**src/rtl/branch_predictor.sv**
```systemverilog
// rtl/branch_predictor.sv - direct-mapped BTB with 2-bit saturating counters
// Optional BP_STATS_EN adds saturating branch and mispredict counters.
module branch_predictor #(
  parameter int XLEN    = 32,
  parameter int ENTRIES = 16
) (
  input  logic            clk,
  input  logic            rst,
  input  logic [XLEN-1:0] pcF,
  output logic            predTakenF,
  output logic [XLEN-1:0] predTargetF,
  input  logic            updEnE,
  input  logic [XLEN-1:0] pcE,
  input  logic            takenE,
  input  logic [XLEN-1:0] targetE,
  input  logic            predTakenE,
  input  logic [XLEN-1:0] predTargetE,
  output logic            mispredictE,
  output logic [XLEN-1:0] redirectPCE
`ifdef BP_STATS_EN
  ,
  output logic [31:0]     branchCnt,
  output logic [31:0]     mispredCnt
`endif
);

  localparam int IDX_W = $clog2(ENTRIES);
  localparam int TAG_W = XLEN - IDX_W - 2;

  logic             r_valid  [ENTRIES];
  logic [TAG_W-1:0] r_tag    [ENTRIES];
  logic [XLEN-1:0]  r_target [ENTRIES];
  logic [1:0]       r_ctr    [ENTRIES];

  logic [IDX_W-1:0] w_idx_f;
  logic [TAG_W-1:0] w_tag_f;
  logic             w_hit_f;
  logic [IDX_W-1:0] w_idx_e;
  logic [TAG_W-1:0] w_tag_e;
  logic             w_hit_e;
  logic             w_unused_lsb;

  // Instructions are word aligned, so the two low PC bits carry no information.
  assign w_unused_lsb = ^{pcF[1:0], pcE[1:0]};

  assign w_idx_f = pcF[IDX_W+1:2];
  assign w_tag_f = pcF[XLEN-1:IDX_W+2];
  assign w_hit_f = r_valid[w_idx_f] && (r_tag[w_idx_f] == w_tag_f);

  assign predTakenF  = w_hit_f && r_ctr[w_idx_f][1];
  assign predTargetF = predTakenF ? r_target[w_idx_f] : '0;

  assign w_idx_e = pcE[IDX_W+1:2];
  assign w_tag_e = pcE[XLEN-1:IDX_W+2];
  assign w_hit_e = r_valid[w_idx_e] && (r_tag[w_idx_e] == w_tag_e);

  assign mispredictE = updEnE && ((takenE != predTakenE) ||
                                  (takenE && predTakenE && (targetE != predTargetE)));
  assign redirectPCE = takenE ? targetE : (pcE + XLEN'(4));

  // Lookup reads registered state, so a same-cycle update shows up next cycle.
  always_ff @(posedge clk or negedge rst) begin
    if (!rst) begin
      for (int i = 0; i < ENTRIES; i++) begin
        r_valid[i]  <= 1'b0;
        r_tag[i]    <= '0;
        r_target[i] <= '0;
        r_ctr[i]    <= 2'b01;
      end
    end else if (updEnE) begin
      if (w_hit_e) begin
        if (takenE) begin
          if (r_ctr[w_idx_e] != 2'b11) r_ctr[w_idx_e] <= r_ctr[w_idx_e] + 2'b01;
          r_target[w_idx_e] <= targetE;
        end else if (r_ctr[w_idx_e] != 2'b00) begin
          r_ctr[w_idx_e] <= r_ctr[w_idx_e] - 2'b01;
        end
      end else if (takenE) begin
        r_valid[w_idx_e]  <= 1'b1;
        r_tag[w_idx_e]    <= w_tag_e;
        r_target[w_idx_e] <= targetE;
        r_ctr[w_idx_e]    <= 2'b10;
      end
    end
  end

`ifdef BP_STATS_EN
  logic [31:0] r_branch_cnt;
  logic [31:0] r_mispred_cnt;

  always_ff @(posedge clk or negedge rst) begin
    if (!rst) begin
      r_branch_cnt  <= '0;
      r_mispred_cnt <= '0;
    end else begin
      if (updEnE && (r_branch_cnt != 32'hFFFF_FFFF))       r_branch_cnt  <= r_branch_cnt + 32'd1;
      if (mispredictE && (r_mispred_cnt != 32'hFFFF_FFFF)) r_mispred_cnt <= r_mispred_cnt + 32'd1;
    end
  end

  assign branchCnt  = r_branch_cnt;
  assign mispredCnt = r_mispred_cnt;
`endif

endmodule

```
**config.mk**
```make
export PLATFORM = asap7
export DESIGN_NAME = branch_predictor
export DESIGN_NICKNAME = d
export VERILOG_FILES = /design/src/rtl/branch_predictor.sv
export SDC_FILE = /design/constraint.sdc
export NUM_CORES = 2
export LEC_CHECK = 0
export ABC_AREA = 0
export BUFFER_PORTS_ARGS = -buffer_cell BUFx2_ASAP7_75t_R
export CAP_MARGIN = 20
export CORE_MARGIN = 1
export CORE_UTILIZATION = 58
export CORNER = BC
export CTS_BUF_LIST = BUFx4_ASAP7_75t_R BUFx8_ASAP7_75t_R
export CTS_CLUSTER_DIAMETER = 15
export DETAILED_ROUTE_END_ITERATION = 12
export PLACE_DENSITY = 0.9
export SKIP_CTS_REPAIR_TIMING = 1
export SYNTH_ARGS = -nofsm -noshare
export SYNTH_HDL_FRONTEND = slang
export SYNTH_SLANG_ARGS = --single-unit
```
**constraint.sdc**
```tcl
# times in ps, capacitances in fF
create_clock -name clk -period 440 [get_ports clk]
set_input_delay 66 -clock clk [delete_from_list [all_inputs] [get_ports clk]]
set_output_delay 66 -clock clk [all_outputs]
set_load 1 [all_outputs]
```
==> reports/results.ini <==
[worst_setup_path]
reg2reg_to = r_tag[386]
required_ps = 374
slowest_delay_ps = 65
setup.worst_path.end_class = output pin
critPathSlowestCell = OA211x2
critPathKind = in2out
critPathTopFamily = buffers and inverters
r2r_start = r_tag[32]
worst_setup_path_start_kind = input port
cp_data_arrival_time_ps = 441
critPathMostFrequentCell = BUFx6f
reg2reg_depth = 12
crit_chain = BUFx8 -> BUFx12f -> BUFx6f -> BUFx6f -> BUFx6f -> OA211x2 -> OR3x1 -> AND3x1 -> OA21x2 -> BUFx3
r2r_setup_slack_ps = 2
crit_buf_inv = 6
path_max_fanout = 111

[sta]
fin_crit_sh_pct = 115.1
hold_violations = 0
fmax_mhz = 1974
setup_viol = 51
rsz0062_at_grt = true
relSlewSlack_pct = -2.991
drv_slew = 41
finClkSkew_ps = 9.776
period_needed_ps = 506.7
setup_ws_ps = -66.65
worstMarginPinSlew_ps = 329.6
finalSetupTns_ps = -1502

[layout]
utilization_pct = 65.94
drive_above_1_share_pct = 25.16
final_cell_area_sq_um = 1015
area_delta_synth_final_pct = 12.91
fin_nets = 8256
n_antenna_cell = 0

[detailed_routing]
num_vias = 75702
avgViaCountPerCell = 8.826
drt_wl_total_um = 27780
drc = 0
wl_per_cell_um = 3.239
first_pass_iters = 5
ant_nets = 0
first_iter_violations = 2683

[floorplan]
die_h_um = 41.37
die_w_um = 41.37
die-area_sq_um = 1711
core-area_sq_um = 1539
io_pins = 199
rows = 145
initial_core_util_pct = 58.40

[yosys]
synth-seq-cells = 976
synth-simple-area-share_pct = 23.50
ys_top_cells_by_area = DFFASRHQNx1, AO21x1, OA211x2
synth_top_area_share_pct = 41.16
synth.yosys.seq_area_share_pct = 41.16
syn_avg_cell_area_sq_um = 0.1305
synth_comb_area_leader = compound AO/OA/AOI/OAI gates
synth_cell_types = 49
synthCells = 6888
synth_xor_area_share_pct = 1.124
synth_flop_cell = DFFASRHQNx1
yosysMostFrequentCell = AO21x1
synth_compound_area_share_pct = 25.06
yosys.area.top_type = DFFASRHQNx1
synthAdderAreaFrac_pct = 0.02271
synth_warnings = 1
ys_top_cells_by_count = AO21x1, DFFASRHQNx1, INVx1, NOR2x1, NAND2x1
syn-cell-area_sq_um = 898.9
ys_async_sr_fraction_pct = 100.0

[clock_tree]
cts_buffer_depth = 3
cts_max_level = 3
tritoncts = done
cts_sinks = 976
clk_pin_slew_ps = 12
clk_latency_ps = 85
cts_buffers = 111
clock-root-buffer = BUFx8

[power]
clock_power_share_pct = 28.3
power_frac_comb_pct = 29.3
leakagePower_uw = 0.5566
p_sw_share_pct = 32.31
pwr-share-seq_pct = 42.4
p_total_uw = 10550
ir_worst_vdd_uv = 4033
p_int_uw = 7142
p_sw_uw = 3409
power_density_nw_per_um2 = 10400

[grt]
globalRouteOverflowTotal = 0
grt_pass1_wl_um = 39630
m2_usage_pct = 39.09
grtUsageTotal_pct = 18.78
grt_pass1_vias = 65917
use_m3_pct = 36.55
gr-max-usage-layer = M2
gr-usage-m4_pct = 10.38
grt_max_degree = 129

[placement]
gp_routability_congestion = 0.6961
dpl.hpwl_um = 19080
portBuffers = 196
place_area_sq_um = 980.8

[status]
failed_checks = max-slew violations, negative setup slack
status = complete, but fails checks

[job]
maxCapViolations = 0

[min_path]
min_path_type = in2async

[power by group through the flow]
stage / Clock [uW] / Combinational, uW / Sequential, uW
floorplan: 0 / 2490 / 4450
global placement: 0 / 2930 / 4500
detailed placement: 0 / 2990 / 4520
CTS: 2940 / 3010 / 4460
global route: 3060 / 3180 / 4500
finish: 2980 / 3090 / 4470
[cell usage in the layout, fill, tap and decap left out, types with 20 or more instances in the layout]
cell type / n
AO21x1: 1055
DFFASRHQNx1: 976
TIEHIx1: 976
INVx1: 665
NOR2x1: 643
NAND2x1: 636
OA211x2: 616
AND3x1: 546
BUFx3: 467
OR3x1: 264
BUFx6f: 180
BUFx2: 179
BUFx8: 147
AOI21x1: 127
OA21x2: 116
AND2x2: 68
OR4x1: 61
OAI21x1: 55
XNOR2x2: 43
BUFx4: 31
AND4x1: 27
INVx2: 21
OR2x2: 21
XOR2x2: 20
OA31x2: 20
AO211x2: 20
[stage by stage]
| stage | std cells | setup slack, ps | hold WS (ps) |
|---|---|---|---|
| 3_5_place_dp | 8358 | -44.15 | 39.53 |
| 4_1_cts | 8563 | -51.97 | -23.21 |
| 3_3_place_gp | 8358 | -43.57 | 39.39 |
| 2_1_floorplan | 7863 | -2.589 | 38.17 |
| 6_report | 8577 | -66.65 | 7.917 |
| 5_1_grt | 8577 | -46.83 | 2.743 |
[flip-flops by register name (all words and copies together), names as in the netlist]
register and cells:
r_ctr 32, r_tag 416, r_target 512, r_valid 16
[cell type report]
class / instances / area [sq um]
clock buffer: 175 / 28.43
clock inverter: 30 / 3.281
fill: 6599 / 524.2
inverter: 671 / 29.51
multi-input combinational: 4548 / 447.2
sequential: 976 / 370.0
tap: 363 / 10.59
tie: 976 / 42.69
timing repair buffer: 838 / 83.19
[how the worst max path moves through the flow]
stage                    start              end  cells after the start
finish                  pcF[2]  predTargetF[22]                     10
global route        r_tag[107]   predTargetF[0]                     13
CTS                 r_tag[107]   predTargetF[3]                     13
detailed placement      pcF[2]   predTargetF[3]                     15
global placement        pcF[2]   predTargetF[3]                     15
floorplan               pcE[3]  redirectPCE[31]                     14
[logic make-up after synthesis]
group / after synthesis
simple gates: 2350
compound gates: 2134
buf+inv: 1363
flops: 976
xor+xnor: 63
fa+ha+maj: 1
other cells: 1
[layer usage]
layer	share of wire (%)	wire length [um]
M7	0.15	41
M6	0.45	125
M5	5.9	1626
M4	25	6906
M3	46	12890
M2	22	6195
[worst reg2reg max path, stage by stage (launching register included)]
cell	delay, ps
DFFASRHQNx1	51
AND2x2	23
AO211x2	19
AO33x2	29
AO222x2	31
OR5x1	30
OR4x1	29
OR4x1	37
OR3x4	49
BUFx6f	41
BUFx6f	46
AND3x1	25
AOI21x1	9
Power figures use the tool's default switching activity.
